File: config.mk
export PLATFORM = asap7
export DESIGN_NAME = mdio_transmisor_flat
export DESIGN_NICKNAME = d
export VERILOG_FILES = /design/src/rtl/mdio_transmisor_if.sv /design/src/rtl/mdio_transmisor.sv /design/src/flat_wrapper.sv
export SDC_FILE = /design/constraint.sdc
export NUM_CORES = 1
export LEC_CHECK = 0
export CORE_MARGIN = 2.5
export CORE_UTILIZATION = 44
export CORNER = BC
export CTS_BUF_LIST = BUFx16f_ASAP7_75t_R
export DETAILED_ROUTE_END_ITERATION = 7
export DONT_BUFFER_PORTS = 1
export GPL_TIMING_DRIVEN = 0
export PLACE_DENSITY_LB_ADDON = 0.1
export SYNTH_ARGS = -nofsm -noshare
export SYNTH_HDL_FRONTEND = slang
export SYNTH_SLANG_ARGS = --single-unit
File: constraint.sdc
# times in ps, capacitances in fF
create_clock -name clk -period 240 [get_ports clk]
set_input_delay 24 -clock clk [delete_from_list [all_inputs] [get_ports clk]]
set_output_delay 24 -clock clk [all_outputs]
set_load 5 [all_outputs]
File: src/rtl/mdio_transmisor_if.sv
// mdio_transmisor_if
// Groups the request, PHY-data and status signals of the MDIO frame
// transmitter so host logic and the transmitter connect through one bundle.
//
// Signals:
//   mdio_start  host -> xmtr  one-cycle frame request
//   t_data      host -> xmtr  32-bit frame word {ST,OP,PHYAD,REGAD,TA,DATA}
//   mdio_in     PHY  -> xmtr  serial read data from the PHY
//   mdc         xmtr -> PHY   management clock
//   mdio_out    xmtr -> PHY   serial data towards the PHY
//   mdio_oe     xmtr -> pad   1 = transmitter drives the MDIO line
//   rd_data     xmtr -> host  data captured by the last read frame
//   data_rdy    xmtr -> host  one-clk pulse at frame end
//   busy        xmtr -> host  frame in progress
//
// Modports:
//   master  the requesting side (host logic / PHY model)
//   slave   the frame transmitter itself
interface mdio_transmisor_if;
  logic        mdio_start;
  logic [31:0] t_data;
  logic        mdio_in;
  logic        mdc;
  logic        mdio_out;
  logic        mdio_oe;
  logic [15:0] rd_data;
  logic        data_rdy;
  logic        busy;

  modport master (
    output mdio_start, t_data, mdio_in,
    input  mdc, mdio_out, mdio_oe, rd_data, data_rdy, busy
  );

  modport slave (
    input  mdio_start, t_data, mdio_in,
    output mdc, mdio_out, mdio_oe, rd_data, data_rdy, busy
  );
endinterface

File: src/rtl/mdio_transmisor.sv
// mdio_transmisor
// Serialises one 32-bit MDIO management frame onto mdc/mdio_out, optionally
// preceded by a 32-bit all-ones preamble. OP==2'b10 frames are reads: the
// line is released after the 14 header bits and 16 data bits are shifted in
// from the PHY. Everything else is sent as a write of t_data[17:0].
//
// Parameters:
//   MDC_HALF  clk cycles per mdc half-period (>= 1)
//
// Ports:
//   clk    system clock, all logic on posedge
//   reset  asynchronous, active-low reset
//   bus    mdio_transmisor_if.slave (start/t_data/mdio_in in,
//          mdc/mdio_out/mdio_oe/rd_data/data_rdy/busy out)
//
// Configuration macro:
//   MDIO_PREAMBLE_EN  defined: 64-bit frames with 32-bit preamble
//                     undefined: 32-bit frames starting directly at ST
module mdio_transmisor #(
  parameter int MDC_HALF = 1
) (
  input  logic              clk,
  input  logic              reset,
  mdio_transmisor_if.slave  bus
);

  localparam int DIV_W = (MDC_HALF > 1) ? $clog2(MDC_HALF) : 1;
  localparam logic [DIV_W-1:0] DIV_LAST = DIV_W'(MDC_HALF - 1);

  typedef enum logic [2:0] {
    IDLE,
`ifdef MDIO_PREAMBLE_EN
    PREAMBLE,
`endif
    HEADER,
    WR_DATA,
    RD_TA,
    RD_DATA,
    DONE
  } state_t;

  state_t           state_q, state_d;
  logic [DIV_W-1:0] div_q, div_d;
  logic             mdc_q, mdc_d;
  logic [4:0]       cnt_q, cnt_d;
  logic [31:0]      frame_q, frame_d;
  logic [15:0]      shift_q, shift_d;
  logic [15:0]      rdData_q, rdData_d;
  logic             rdFlag_q, rdFlag_d;
  logic             out_q, out_d;
  logic             oe_q, oe_d;
  logic             busy_q, busy_d;
  logic             rdy_q, rdy_d;
  logic             bitEdge;

  // A bit period ends on the clk edge where mdc is about to fall; every
  // state transition and every mdio_in sample happens on exactly that edge.
  assign bitEdge = busy_q & mdc_q & (div_q == DIV_LAST);

  assign bus.mdc      = mdc_q;
  assign bus.mdio_out = out_q;
  assign bus.mdio_oe  = oe_q;
  assign bus.rd_data  = rdData_q;
  assign bus.data_rdy = rdy_q;
  assign bus.busy     = busy_q;

  // Next-state logic. frame_q[31] always holds the next header/data bit to
  // emit, so loading a bit is "drive frame_q[31], shift left". cnt_q holds
  // the number of bits still to follow the current one inside the state.
  always_comb begin
    state_d  = state_q;
    div_d    = div_q;
    mdc_d    = mdc_q;
    cnt_d    = cnt_q;
    frame_d  = frame_q;
    shift_d  = shift_q;
    rdData_d = rdData_q;
    rdFlag_d = rdFlag_q;
    out_d    = out_q;
    oe_d     = oe_q;
    busy_d   = busy_q;
    rdy_d    = 1'b0;

    if (busy_q) begin
      if (div_q == DIV_LAST) begin
        div_d = '0;
        mdc_d = ~mdc_q;
      end else begin
        div_d = div_q + 1'b1;
      end
    end

    case (state_q)
      IDLE: begin
        if (bus.mdio_start) begin
          busy_d   = 1'b1;
          mdc_d    = 1'b0;
          div_d    = '0;
          oe_d     = 1'b1;
          shift_d  = '0;
          rdFlag_d = (bus.t_data[29:28] == 2'b10);
`ifdef MDIO_PREAMBLE_EN
          state_d  = PREAMBLE;
          cnt_d    = 5'd31;
          out_d    = 1'b1;
          frame_d  = bus.t_data;
`else
          state_d  = HEADER;
          cnt_d    = 5'd13;
          out_d    = bus.t_data[31];
          frame_d  = {bus.t_data[30:0], 1'b0};
`endif
        end
      end

`ifdef MDIO_PREAMBLE_EN
      PREAMBLE: begin
        if (bitEdge) begin
          if (cnt_q == 5'd0) begin
            state_d = HEADER;
            cnt_d   = 5'd13;
            out_d   = frame_q[31];
            frame_d = {frame_q[30:0], 1'b0};
          end else begin
            cnt_d = cnt_q - 5'd1;
          end
        end
      end
`endif

      HEADER: begin
        if (bitEdge) begin
          if (cnt_q == 5'd0) begin
            if (rdFlag_q) begin
              state_d = RD_TA;
              cnt_d   = 5'd1;
              out_d   = 1'b0;
              oe_d    = 1'b0;
            end else begin
              state_d = WR_DATA;
              cnt_d   = 5'd17;
              out_d   = frame_q[31];
              frame_d = {frame_q[30:0], 1'b0};
            end
          end else begin
            cnt_d   = cnt_q - 5'd1;
            out_d   = frame_q[31];
            frame_d = {frame_q[30:0], 1'b0};
          end
        end
      end

      WR_DATA: begin
        if (bitEdge) begin
          if (cnt_q == 5'd0) begin
            state_d = DONE;
            busy_d  = 1'b0;
            mdc_d   = 1'b0;
            div_d   = '0;
            out_d   = 1'b0;
            oe_d    = 1'b0;
            rdy_d   = 1'b1;
          end else begin
            cnt_d   = cnt_q - 5'd1;
            out_d   = frame_q[31];
            frame_d = {frame_q[30:0], 1'b0};
          end
        end
      end

      RD_TA: begin
        if (bitEdge) begin
          if (cnt_q == 5'd0) begin
            state_d = RD_DATA;
            cnt_d   = 5'd15;
          end else begin
            cnt_d = cnt_q - 5'd1;
          end
        end
      end

      // The final sample lands on the frame-end edge itself, so rd_data is
      // loaded from the shift register plus the bit being sampled right now.
      RD_DATA: begin
        if (bitEdge) begin
          shift_d = {shift_q[14:0], bus.mdio_in};
          if (cnt_q == 5'd0) begin
            state_d  = DONE;
            busy_d   = 1'b0;
            mdc_d    = 1'b0;
            div_d    = '0;
            out_d    = 1'b0;
            oe_d     = 1'b0;
            rdy_d    = 1'b1;
            rdData_d = {shift_q[14:0], bus.mdio_in};
          end else begin
            cnt_d = cnt_q - 5'd1;
          end
        end
      end

      DONE: begin
        state_d = IDLE;
      end

      default: begin
        state_d = IDLE;
      end
    endcase
  end

  // State and output registers; reset forces every output low at once so no
  // further mdc edge can reach the PHY after an abort.
  always_ff @(posedge clk or negedge reset) begin
    if (!reset) begin
      state_q  <= IDLE;
      div_q    <= '0;
      mdc_q    <= 1'b0;
      cnt_q    <= '0;
      frame_q  <= '0;
      shift_q  <= '0;
      rdData_q <= '0;
      rdFlag_q <= 1'b0;
      out_q    <= 1'b0;
      oe_q     <= 1'b0;
      busy_q   <= 1'b0;
      rdy_q    <= 1'b0;
    end else begin
      state_q  <= state_d;
      div_q    <= div_d;
      mdc_q    <= mdc_d;
      cnt_q    <= cnt_d;
      frame_q  <= frame_d;
      shift_q  <= shift_d;
      rdData_q <= rdData_d;
      rdFlag_q <= rdFlag_d;
      out_q    <= out_d;
      oe_q     <= oe_d;
      busy_q   <= busy_d;
      rdy_q    <= rdy_d;
    end
  end

endmodule

File: src/flat_wrapper.sv
// flat-port wrapper written by rule: the top's interface ports become plain ports
module mdio_transmisor_flat 
#(
  parameter int MDC_HALF = 1
)
  (clk, reset, bus_mdio_start, bus_t_data, bus_mdio_in, bus_mdc, bus_mdio_out, bus_mdio_oe, bus_rd_data, bus_data_rdy, bus_busy);
  mdio_transmisor_if bus_i ();
  input  logic clk;
  input  logic reset;
  input wire logic [$bits(bus_i.mdio_start)-1:0] bus_mdio_start;
  input wire logic [$bits(bus_i.t_data)-1:0] bus_t_data;
  input wire logic [$bits(bus_i.mdio_in)-1:0] bus_mdio_in;
  output wire logic [$bits(bus_i.mdc)-1:0] bus_mdc;
  output wire logic [$bits(bus_i.mdio_out)-1:0] bus_mdio_out;
  output wire logic [$bits(bus_i.mdio_oe)-1:0] bus_mdio_oe;
  output wire logic [$bits(bus_i.rd_data)-1:0] bus_rd_data;
  output wire logic [$bits(bus_i.data_rdy)-1:0] bus_data_rdy;
  output wire logic [$bits(bus_i.busy)-1:0] bus_busy;
  assign bus_i.mdio_start = bus_mdio_start;
  assign bus_i.t_data = bus_t_data;
  assign bus_i.mdio_in = bus_mdio_in;
  assign bus_mdc = bus_i.mdc;
  assign bus_mdio_out = bus_i.mdio_out;
  assign bus_mdio_oe = bus_i.mdio_oe;
  assign bus_rd_data = bus_i.rd_data;
  assign bus_data_rdy = bus_i.data_rdy;
  assign bus_busy = bus_i.busy;
  mdio_transmisor #(.MDC_HALF(MDC_HALF)) u_core (.clk(clk), .reset(reset), .bus(bus_i));
endmodule
# Word-level counts from Yosys, hierarchy flattened
# Index checks and enable logic that the tools add are counted.
# word_totals
register_bits	78
word_cells	113
in_bits	36
output_inout_bits	21
# op_classes
eq_ne	19
n_addsub	2
mux	58
bitwise	4
reduce_logical	18
# ops
cell	n
2-to-1 mux 32 bit	6
case mux 32 bit (3 select lines)	1
2-to-1 mux 5 bit	8
2-to-1 mux 15 bit	2
case mux 15 bit (2 select lines)	1
2-to-1 mux 1 bit	26
2-to-1 mux 3 bit	7
inequality test 2 x 1 -> 1 bit, second input constant	10
case mux 5 bit (4 select lines)	1
AND reduction 6 bit	3
AND reduction 7 bit	2
case mux 3 bit (4 select lines)	1
nonzero test 4 bit	2
== test 3 x 2 -> 1 bit, second input constant	2
inequality test 2 bit, second input constant	3
case mux 1 bit (2 select lines)	3
AND reduction 3 bit	2
nonzero test 3 bit	2
zero test 5 bit	1
subtractor 5 x 1 -> 5 bit, second input constant	1
case mux 1 bit (4 select lines)	1
AND reduction 4 bit	1
nonzero test 2 bit	2
== test 3 x 1 -> 1 bit, second input constant	1
other kinds (10)	12

# Logic depth before layout (Yosys ltp)
# Gate-level depths: netlist of the first run.
# logic_depth
word_depth	6
ltp_mapped	8
ltp_nobuf	5

# Worst setup path after synthesis of the first run
# OpenSTA, ideal clock, no wires.
# synth_path
kind	register to register
startpoint	register u_core.busy_q, in the netlist u_core.bus.busy
endpoint	register u_core.frame_q[2]
setup_ps	14.7
required_time_ps	225.3
arrival_ps	189.0
period_less_slack_ps	203.7
slack_ps	36.3
path_stages_with_launch	7
n_path_buf	1
path_cell_list	DFFASRHQNx1 -> INVx1 -> AND3x1 -> OA211x2 -> BUFx2 -> AO21x1 -> OA21x2
# synth_between
elab_chain_cells	4
elab_cells_between_ends	5
cone_classes	eq/ne: 2; bitwise: 2; reduce/logical: 1
# synth_rtl
element	line	text
start, declared	mdio_transmisor.sv:52	logic busy_q, busy_d;
start signal, assigned	mdio_transmisor.sv:239	busy_q <= busy_d;
AND 1 bit * (2 in a row)	mdio_transmisor.sv:58	assign bitEdge = busy_q & mdc_q & (div_q == DIV_LAST);
inequality test 2 x 1 -> 1 bit (no source line)	n/a	
AND reduction 6 bit (no source line) *	n/a	
end signal, assigned	mdio_transmisor.sv:233	frame_q <= frame_d;
end, declared	mdio_transmisor.sv:46	logic [31:0] frame_q, frame_d;
# Every way passes the cells marked *; elsewhere a longest branch is shown, timed or not.
# A chain may end at the register's enable or synchronous reset.

# Worst setup path in the final report of the first run
# layout_path
startpoint	register u_core.busy_q, in the netlist u_core.bus.busy
endpoint	register u_core.frame_q[3]
# The elaborated chain is that of the path after synthesis.

==> flow_summary_export.csv, run 1 <==
group,metric,value,unit
setup_path,max_stage_delay,52,ps
detailed_routing,routed-wl-m3,578,microns
clock_network,cts_buffers,9,
placement,place_hpwl,893,microns
sta,rsz0062_at_grt,"false",
detailed_routing,drtAntennaViolNets,0,
synthesis,synth.area.top_cells,"DFFASRHQNx1 48%, AND3x1 9.9%, AO21x1 5.8%",
clock_network,insertion_delay,40,ps
floorplan,start_util,45.9,%
power_and_ir_drop,leakage,36.6,nW
setup_path,cpMaxStageDelayCell,"DFFASRHQNx1",
sta,tightest_slew,134,ps
power_and_ir_drop,powerDensity,36000,mW/mm^2
synthesis,synth_area,60.7,sq um
synthesis,synth_area_leader_cell,"DFFASRHQNx1",
synthesis,synth_area_per_cell,0.142,sq um
detailed_routing,drcViolationCount,0,
synthesis,synthArstFlopShare,100,%
synthesis,ys.flop_type,"DFFASRHQNx1",
setup_path,path_class,"reg -> reg",
detailed_routing,m4_wirelength,121,microns
sta,fmaxAchievable,4.50,GHz
setup_path,r2r_slack,18,ps
synthesis,ys_types,32,
synthesis,synth.most_common_cell,"DFFASRHQNx1",
sta,fin_skew,5.49,ps
sta,final-setup-viol-count,0,
min_path,min_from,"bus_t_data[1]",
detailed_routing,dr.first_iter.drc_count,143,
setup_path,crit_chain,"INVx1 > AND3x1 > OA211x2 > BUFx2 > AO21x1 > OA21x2",
clock_network,clock_sinks,77,
placement,gp_congestion,0.526,
synthesis,yosys_warnings,1,
sta,period_needed,222,ps
floorplan,chipWidth,16.7,microns
clock_network,root_buffer,"BUFx16f",
final_layout,fillers,729,
sta,period_share,92.5,%
detailed_routing,drt-vias-per-instance,6.87,
setup_path,cp_num_buf_inv,2,
clock_network,clock_path_buffers,2,
final_layout,drive_above_1_share,19.5,%
power_and_ir_drop,vdd_drop_max,13300,uV
power_and_ir_drop,p_total,0.00255,W
final_layout,n_antenna_cell,0,
global_route,grt_max_degree,78,
sta,hold_viol,0,
placement,place_area,66.5,sq um
setup_path,crit_path_max_fanout,10,
sta,fin_tns_setup,0,ps
clock_network,path_clk_slew,9,ps
setup_path,cp-start-kind,"register",
global_route,overflow,0,
setup_path,timing.rr.start,"u_core.bus.busy",
status,status,"finished clean",
final_layout,nets,559,
sta,slew_headroom,58.2,%
synthesis,ys_seq_elements,77,
detailed_routing,drt-total-wl,1250,microns
setup_path,startpoint,"u_core.bus.busy",
global_route,grt_pass1_wl,1970,microns
detailed_routing,detail_route.wl_per_cell,2.04,microns
final_layout,syn2layout_area_growth,16.8,%
placement,dpl.cell_count,587,
floorplan,pin_count,57,
clock_network,htree_levels,3,
setup_path,critPathArrivalTime,245,ps
floorplan,core.rowCount,42,
clock_network,tritoncts,"built",
setup_path,end_kind,"register",
floorplan,design.core.area,132,sq um
global_route,grt_pass1_vias,3802,
placement,place.port_buffers,0,
floorplan,dieArea,280,sq um
placement,pre_cts_ws,20.0,ps
sta,timing.final.max_slew_violations,0,
synthesis,synthTopCellsByCount,"77 x DFFASRHQNx1, 69 x AND3x1, 63 x INVx1",
setup_path,crit_required,263,ps
clock_network,cts_setup_buffers,0,
synthesis,ys_seq_area_share,48.1,%
setup_path,crit_family,"compound AO/OA/AOI/OAI gates",
min_path,hold_class,"in -> reg",
global_route,grt_usage,5.40,%
detailed_routing,wl_m2,477,microns
synthesis,syn_inst,427,
final_layout,final_area,70.9,sq um
floorplan,fp.dieH,16.7,microns
sta,final.setup.worst_slack,18.0,ps
flow_run,maxCapViolations,0,
synthesis,yosysTopAreaCellShare,48.1,%
final_layout,layout.cells.non_filler,612,
detailed_routing,vias,4207,
clock_network,hold_buffers,9,
detailed_routing,drt_first_pass_iters,4,
## final cells by class
class                           instances  area (sq um)  share of cell area [%]
Buffer                                 35          2.95                    4.15
Clock inverter                          7         0.802                    1.13
Tie cell                               77          3.37                    4.75
Timing Repair Buffer                    9         0.758                    1.07
Sequential cell                        77          29.2                    41.2
Clock buffer                            9          2.89                    4.07
Multi-Input combinational cell        251          25.8                    36.3
Tap cell                               84          2.45                    3.45
Inverter                               63          2.76                    3.88
## state kept, by name, indices dropped and copies added, names as in the netlist
name / count
u_core.bus.busy: 1
u_core.bus.data_rdy: 1
u_core.bus.mdc: 1
u_core.bus.mdio_oe: 1
u_core.bus.mdio_out: 1
u_core.bus.rd_data: 16
u_core.cnt_q: 5
u_core.div_q: 1
u_core.frame_q: 31
u_core.rdFlag_q: 1
u_core.shift_q: 15
u_core.state_q: 3
## logic make-up (layout without fill, tap and decap cells)
| family | count (synthesis) | after routing | share of synthesized area, % |
|---|---|---|---|
| fa+ha+maj | 1 | 1 | 0.216 |
| xor+xnor | 3 | 3 | 0.793 |
| flops | 77 | 77 | 48.1 |
| other cells | 1 | 77 | 0.0720 |
| buf+inv | 98 | 123 | 9.39 |
| compound gates | 131 | 131 | 23.8 |
| simple gates | 116 | 116 | 17.7 |
## path summary, 6_finish.rpt
kind / to / cells past startpoint
worst max-delay path: u_core.frame_q[3] / 6
min in group asynchronous: u_core.bus.rd_data[5] / 2
worst min-delay path: u_core.frame_q[2] / 2
worst min register to register: u_core.frame_q[28] / 1
worst max register to register: u_core.frame_q[3] / 6
max in group asynchronous: u_core.shift_q[0] / 2
## worst register-to-register path, stage by stage (launching register included)
cell and delay, ps:
DFFASRHQNx1 52, INVx1 34, AND3x1 31, OA211x2 31, BUFx2 28, AO21x1 18
OA21x2 16
## layout by cell type (no fill, tap or decap), types with 5 or more instances in the layout
master | Yosys | routed
AOI21x1 | 30 | 30
OAI21x1 | 6 | 6
OAI22x1 | 20 | 20
OA211x2 | 5 | 5
NOR2x1 | 6 | 6
BUFx3 | 6 | 6
AO21x1 | 40 | 40
NAND2x1 | 21 | 21
AND3x1 | 69 | 69
INVx1 | 63 | 64
TIEHIx1 | 1 | 77
BUFx16f | 0 | 9
DFFASRHQNx1 | 77 | 77
BUFx2 | 24 | 32
OA21x2 | 25 | 25
## layer usage
metal,vias up,share of wire (%),GRT usage (%)
M5,0,5.7,2.47
M2,2361,38,12.2
M1,1558,-,-
M6,0,0,0
M4,58,9.7,2.28
M3,230,46,9.64
M7,-,0,0
## through the flow
step | hold WS, ps | util, %
after global placement | 15.5 | 50.3
final | 2.14 | 53.6
after floorplan | 7.10 | -
after global routing | 1.06 | 53.6
after detailed placement | 15.1 | 50.3
after CTS | 2.05 | 53.6
## power breakdown
part           internal [W]  total [W]  leakage [nW]  switching (W)
clock network      0.000357   0.000587          3.37       0.000230
registers          0.000582   0.000673          8.65      0.0000907
logic              0.000582    0.00129          24.6       0.000708
total               0.00152    0.00255          36.6        0.00103
(Power assumes the default switching activity.)
==> run 2: changes to the inputs <==
--- a/config.mk
+++ b/config.mk
@@ -11,7 +11,7 @@
 export CTS_BUF_LIST = BUFx16f_ASAP7_75t_R
 export DETAILED_ROUTE_END_ITERATION = 7
 export DONT_BUFFER_PORTS = 1
-export GPL_TIMING_DRIVEN = 0
+export GPL_TIMING_DRIVEN = 1
 export PLACE_DENSITY_LB_ADDON = 0.1
 export SYNTH_ARGS = -nofsm -noshare
 export SYNTH_HDL_FRONTEND = slang
==> flow_summary_export.csv, run 2 (synthesis results as in run 1) <==
group,metric,value,unit
setup_path,cp_num_buf_inv,2,
sta,rsz0062_at_grt,"false",
placement,place_hpwl,841,microns
placement,pre_cts_ws,19.1,ps
clock_network,path_clk_slew,9,ps
final_layout,drive_above_1_share,17.3,%
floorplan,dieArea,280,sq um
clock_network,cts_buffers,9,
sta,hold-worst-slack,1.28,ps
global_route,grt_usage,5.21,%
floorplan,design.core.area,132,sq um
clock_network,clock_path_buffers,2,
setup_path,cp-start-kind,"register",
floorplan,chipWidth,16.7,microns
detailed_routing,vias,4071,
final_layout,largest-register,"u_core.frame_q",
final_layout,syn2layout_area_growth,15.9,%
clock_network,clock_sinks,77,
power_and_ir_drop,p_total,0.00257,W
clock_network,cts_setup_buffers,0,
min_path,hold_class,"in -> async",
sta,final-setup-viol-count,0,
sta,timing.final.max_slew_violations,0,
clock_network,root_buffer,"BUFx16f",
placement,place.port_buffers,0,
power_and_ir_drop,vdd_drop_max,12800,uV
status,status,"finished clean",
floorplan,start_util,45.9,%
clock_network,hold_buffers,7,
sta,fin_tns_setup,0,ps
detailed_routing,routed-wl-m3,562,microns
sta,period_needed,228,ps
detailed_routing,m4_wirelength,117,microns
sta,slew_headroom,61.0,%
sta,fin_skew,3.89,ps
detailed_routing,drcViolationCount,0,
detailed_routing,drt-vias-per-instance,6.82,
global_route,overflow,0,
detailed_routing,drtAntennaViolNets,0,
setup_path,cpMaxStageDelayCell,"DFFASRHQNx1",
global_route,grt_max_degree,78,
placement,gp_congestion,0.513,
sta,final.setup.worst_slack,12.1,ps
setup_path,crit_chain,"INVx1 > AND4x1 > OAI21x1 > BUFx3 > AND3x1 > AOI21x1",
detailed_routing,drt-total-wl,1200,microns
floorplan,pin_count,57,
final_layout,nets,544,
setup_path,critPathArrivalTime,250,ps
setup_path,crit_family,"flip-flops",
setup_path,path_class,"reg -> reg",
sta,hold_viol,0,
global_route,grt_pass1_vias,3709,
clock_network,insertion_delay,39,ps
setup_path,end_kind,"register",
power_and_ir_drop,leakage,35.9,nW
setup_path,crit_path_max_fanout,30,
sta,tightest_slew,125,ps
clock_network,htree_levels,3,
detailed_routing,drt_first_pass_iters,4,
setup_path,max_stage_delay,68,ps
sta,period_share,95.0,%
flow_run,maxCapViolations,0,
setup_path,worstRegToRegCells,6,
floorplan,core.rowCount,42,
detailed_routing,detail_route.wl_per_cell,2.01,microns
detailed_routing,wl_m2,461,microns
global_route,grt_pass1_wl,1910,microns
setup_path,crit_required,262,ps
sta,fmaxAchievable,4.39,GHz
floorplan,fp.dieH,16.7,microns
final_layout,largest_register_ffs,31,
setup_path,cp_num_cells,6,
final_layout,n_antenna_cell,0,
final_layout,mostFrequentLayoutCells,"77 x DFFASRHQNx1, 77 x TIEHIx1, 69 x AND3x1, 63 x INVx1, 40 x AO21x1",
detailed_routing,dr.first_iter.drc_count,100,
clock_network,tritoncts,"built",
power_and_ir_drop,powerDensity,36500,mW/mm^2
==> run 2: cell count changes in the layout (fill, tap and decap cells not counted), sizes merged <==
cell     change
INV          -1
BUF         -15
CKINVDC      +1
==> run 2: area by class of cell <==
type / count / area [sq um]
inverter: 63 / 2.76
sequential: 77 / 29.2
clock buffer: 9 / 2.89
timing repair buffer: 29 / 2.83
tie: 77 / 3.37
fill: 711 / 61.9
multi-input combinational: 251 / 25.8
clock inverter: 7 / 1.12
tap: 84 / 2.45
==> run 2: metal layers <==
metal / share of wire, % / vias up / global-route usage, %
M7: 0 / - / 0
M6: 0 / 0 / 0
M5: 5.1 / 0 / 2.30
M4: 9.7 / 51 / 2.39
M3: 47 / 202 / 9.50
M2: 38 / 2290 / 11.5
M1: - / 1528 / -
==> run 2: worst register-to-register path, stage by stage, from the launching register on <==
cell	delay [ps]
DFFASRHQNx1	68
INVx1	28
AND4x1	27
OAI21x1	13
BUFx3	30
AND3x1	34
AOI21x1	10
==> run 2: power by group <==
part / leakage [nW] / internal, W / switching [W]
Clock: 3.48 / 0.000362 / 0.000239
Combinational: 23.8 / 0.000592 / 0.000685
Sequential: 8.65 / 0.000582 / 0.000105
==> run 2: final timing paths <==
| check | from | endpoint | slack, ps |
|---|---|---|---|
| setup / recovery | u_core.state_q[0] | u_core.frame_q[27] | 12 |
| hold / removal | reset | u_core.bus.rd_data[14] | 1 |
| setup reg to reg | u_core.state_q[0] | u_core.frame_q[27] | 12 |
| hold reg to reg | u_core.frame_q[25] | u_core.frame_q[25] | 39 |
| max in group asynchronous | reset | u_core.frame_q[27] | 195 |
| min in group clk | bus_t_data[28] | u_core.rdFlag_q | 2 |
==> run 2: per-stage QoR <==
| step | area, sq um | cells | util [%] |
|---|---|---|---|
| global route | 70.4 | 597 | 53.2 |
| detailed placement | 65.8 | 574 | 49.7 |
| finish | 70.4 | 597 | 53.2 |
| global placement | 65.8 | 574 | 49.7 |
| floorplan | 64.0 | 503 | - |
| CTS | 70.4 | 597 | 53.2 |
==> run 3: changes to the inputs <==
==> constraint.sdc (replaced) <==
# times in ps, capacitances in fF
create_clock -name clk -period 240 [get_ports clk]
set_input_delay 12 -clock clk [delete_from_list [all_inputs] [get_ports clk]]
set_output_delay 12 -clock clk [all_outputs]
set_load 5 [all_outputs]
==> flow_summary_export.csv, run 3 (synthesis results as in run 1) <==
group,metric,value,unit
final_layout,n_antenna_cell,0,
sta,slew_headroom,75.4,%
clock_network,cts_buffers,9,
setup_path,crit_required,263,ps
sta,fin_tns_setup,0,ps
clock_network,htree_levels,3,
setup_path,path_class,"reg -> reg",
final_layout,final_area,71.3,sq um
setup_path,end_kind,"register",
sta,period_needed,233,ps
power_and_ir_drop,p_total,0.00257,W
global_route,overflow,0,
global_route,grt_max_degree,59,
placement,place_hpwl,841,microns
floorplan,core.rowCount,42,
clock_network,insertion_delay,39,ps
clock_network,root_buffer,"BUFx16f",
flow_run,maxCapViolations,0,
setup_path,cpMaxStageDelayCell,"DFFASRHQNx1",
detailed_routing,vias,4119,
clock_network,tritoncts,"built",
final_layout,fillers,726,
floorplan,chipWidth,16.7,microns
setup_path,cp-start-kind,"register",
setup_path,crit_path_max_fanout,31,
clock_network,clock_sinks,77,
sta,fin_skew,3.76,ps
floorplan,fp.dieH,16.7,microns
placement,place_area,65.8,sq um
global_route,grt_util_m2,12.0,%
floorplan,pin_count,57,
sta,hold_viol,0,
power_and_ir_drop,leakage,36.6,nW
global_route,grtUsagem3,9.65,%
clock_network,hold_buffers,19,
final_layout,drive_above_1_share,19.2,%
global_route,grt_pass1_wl,1930,microns
detailed_routing,detail_route.wl_per_cell,2.00,microns
min_path,hold_class,"in -> reg",
sta,period_share,97.2,%
setup_path,crit_chain,"XOR2x2 > NAND2x1 > OA211x2 > BUFx6f > AND5x1 > BUFx2 > AO21x1",
setup_path,max_stage_delay,68,ps
global_route,grt_usage,5.28,%
sta,tightest_slew,78.8,ps
setup_path,critPathArrivalTime,257,ps
setup_path,r2r_slack,7,ps
sta,fmaxAchievable,4.29,GHz
final_layout,mostFrequentLayoutCells,"77 x DFFASRHQNx1, 77 x TIEHIx1, 69 x AND3x1, 63 x INVx1, 40 x AO21x1",
placement,place.port_buffers,0,
final_layout,largest_register_ffs,31,
setup_path,crit_family,"flip-flops",
final_layout,syn2layout_area_growth,17.4,%
clock_network,clock_path_buffers,2,
final_layout,nets,556,
clock_network,cts_setup_buffers,0,
detailed_routing,drt-total-wl,1220,microns
placement,gp_congestion,0.513,
global_route,grtUsagem4,2.14,%
global_route,grt_pass1_vias,3790,
sta,final-setup-viol-count,0,
power_and_ir_drop,powerDensity,36100,mW/mm^2
floorplan,start_util,45.9,%
sta,rsz0062_at_grt,"false",
setup_path,cp_num_buf_inv,2,
sta,hold-worst-slack,1.65,ps
final_layout,seqCellArea,29.2,sq um
floorplan,design.core.area,132,sq um
detailed_routing,drcViolationCount,0,
global_route,busiest_layer,"M2",
detailed_routing,drtAntennaViolNets,0,
detailed_routing,drt_first_pass_iters,4,
clock_network,path_clk_slew,10,ps
floorplan,dieArea,280,sq um
detailed_routing,dr.first_iter.drc_count,85,
final_layout,multi_input_area,25.8,sq um
placement,dpl.cell_count,574,
status,status,"finished clean",
sta,timing.final.max_slew_violations,0,
detailed_routing,drt-vias-per-instance,6.76,
final_layout,largest-register,"u_core.frame_q",
power_and_ir_drop,vdd_drop_max,12800,uV
final_layout,layout.cells.non_filler,609,
-- run 3: cell types whose count changed in the layout (fill, tap and decap cells not counted), sizes merged --
cell,before,now
BUF,38,50
-- run 3: per-stage QoR --
stage	worst slack, ps	utilization (%)
after global routing	0.268	53.9
after detailed placement	19.1	49.7
final	6.69	53.9
after global placement	20.0	49.7
after CTS	7.32	53.9
after floorplan	36.3	-
-- run 3: final cells by class --
type / count / share of cell area (%)
Sequential cell: 77 / 41.0
Multi-Input combinational cell: 251 / 36.2
Timing Repair Buffer: 41 / 5.20
Tie cell: 77 / 4.73
Clock buffer: 9 / 4.05
Inverter: 63 / 3.87
Tap cell: 84 / 3.44
Clock inverter: 7 / 1.58
-- run 3: path summary, 6_finish.rpt --
path                                      end  cells after the start                from
setup / recovery            u_core.frame_q[1]                      7   u_core.state_q[0]
hold / removal             u_core.frame_q[30]                      4      bus_t_data[29]
setup reg to reg            u_core.frame_q[1]                      7   u_core.state_q[0]
hold reg to reg            u_core.frame_q[25]                      1  u_core.frame_q[25]
max in group asynchronous   u_core.frame_q[5]                      4               reset
min in group asynchronous  u_core.shift_q[12]                      3               reset
-- run 3: report_power, final --
part           switching (W)  internal (W)  total, W
Clock               0.000240      0.000362  0.000603
Combinational       0.000688      0.000596   0.00128
Sequential          0.000105      0.000582  0.000686
-- run 3: worst reg2reg max path, stage delays in order, from the launching register on --
cell	delay, ps
DFFASRHQNx1	68
XOR2x2	32
NAND2x1	10
OA211x2	28
BUFx6f	23
AND5x1	32
BUFx2	14
AO21x1	11
-- run 3: metal layers --
metal	up-vias	wire, microns
M1	1552	-
M2	2318	469
M3	200	575
M4	49	113
M5	0	58
M6	0	0
M7	-	0
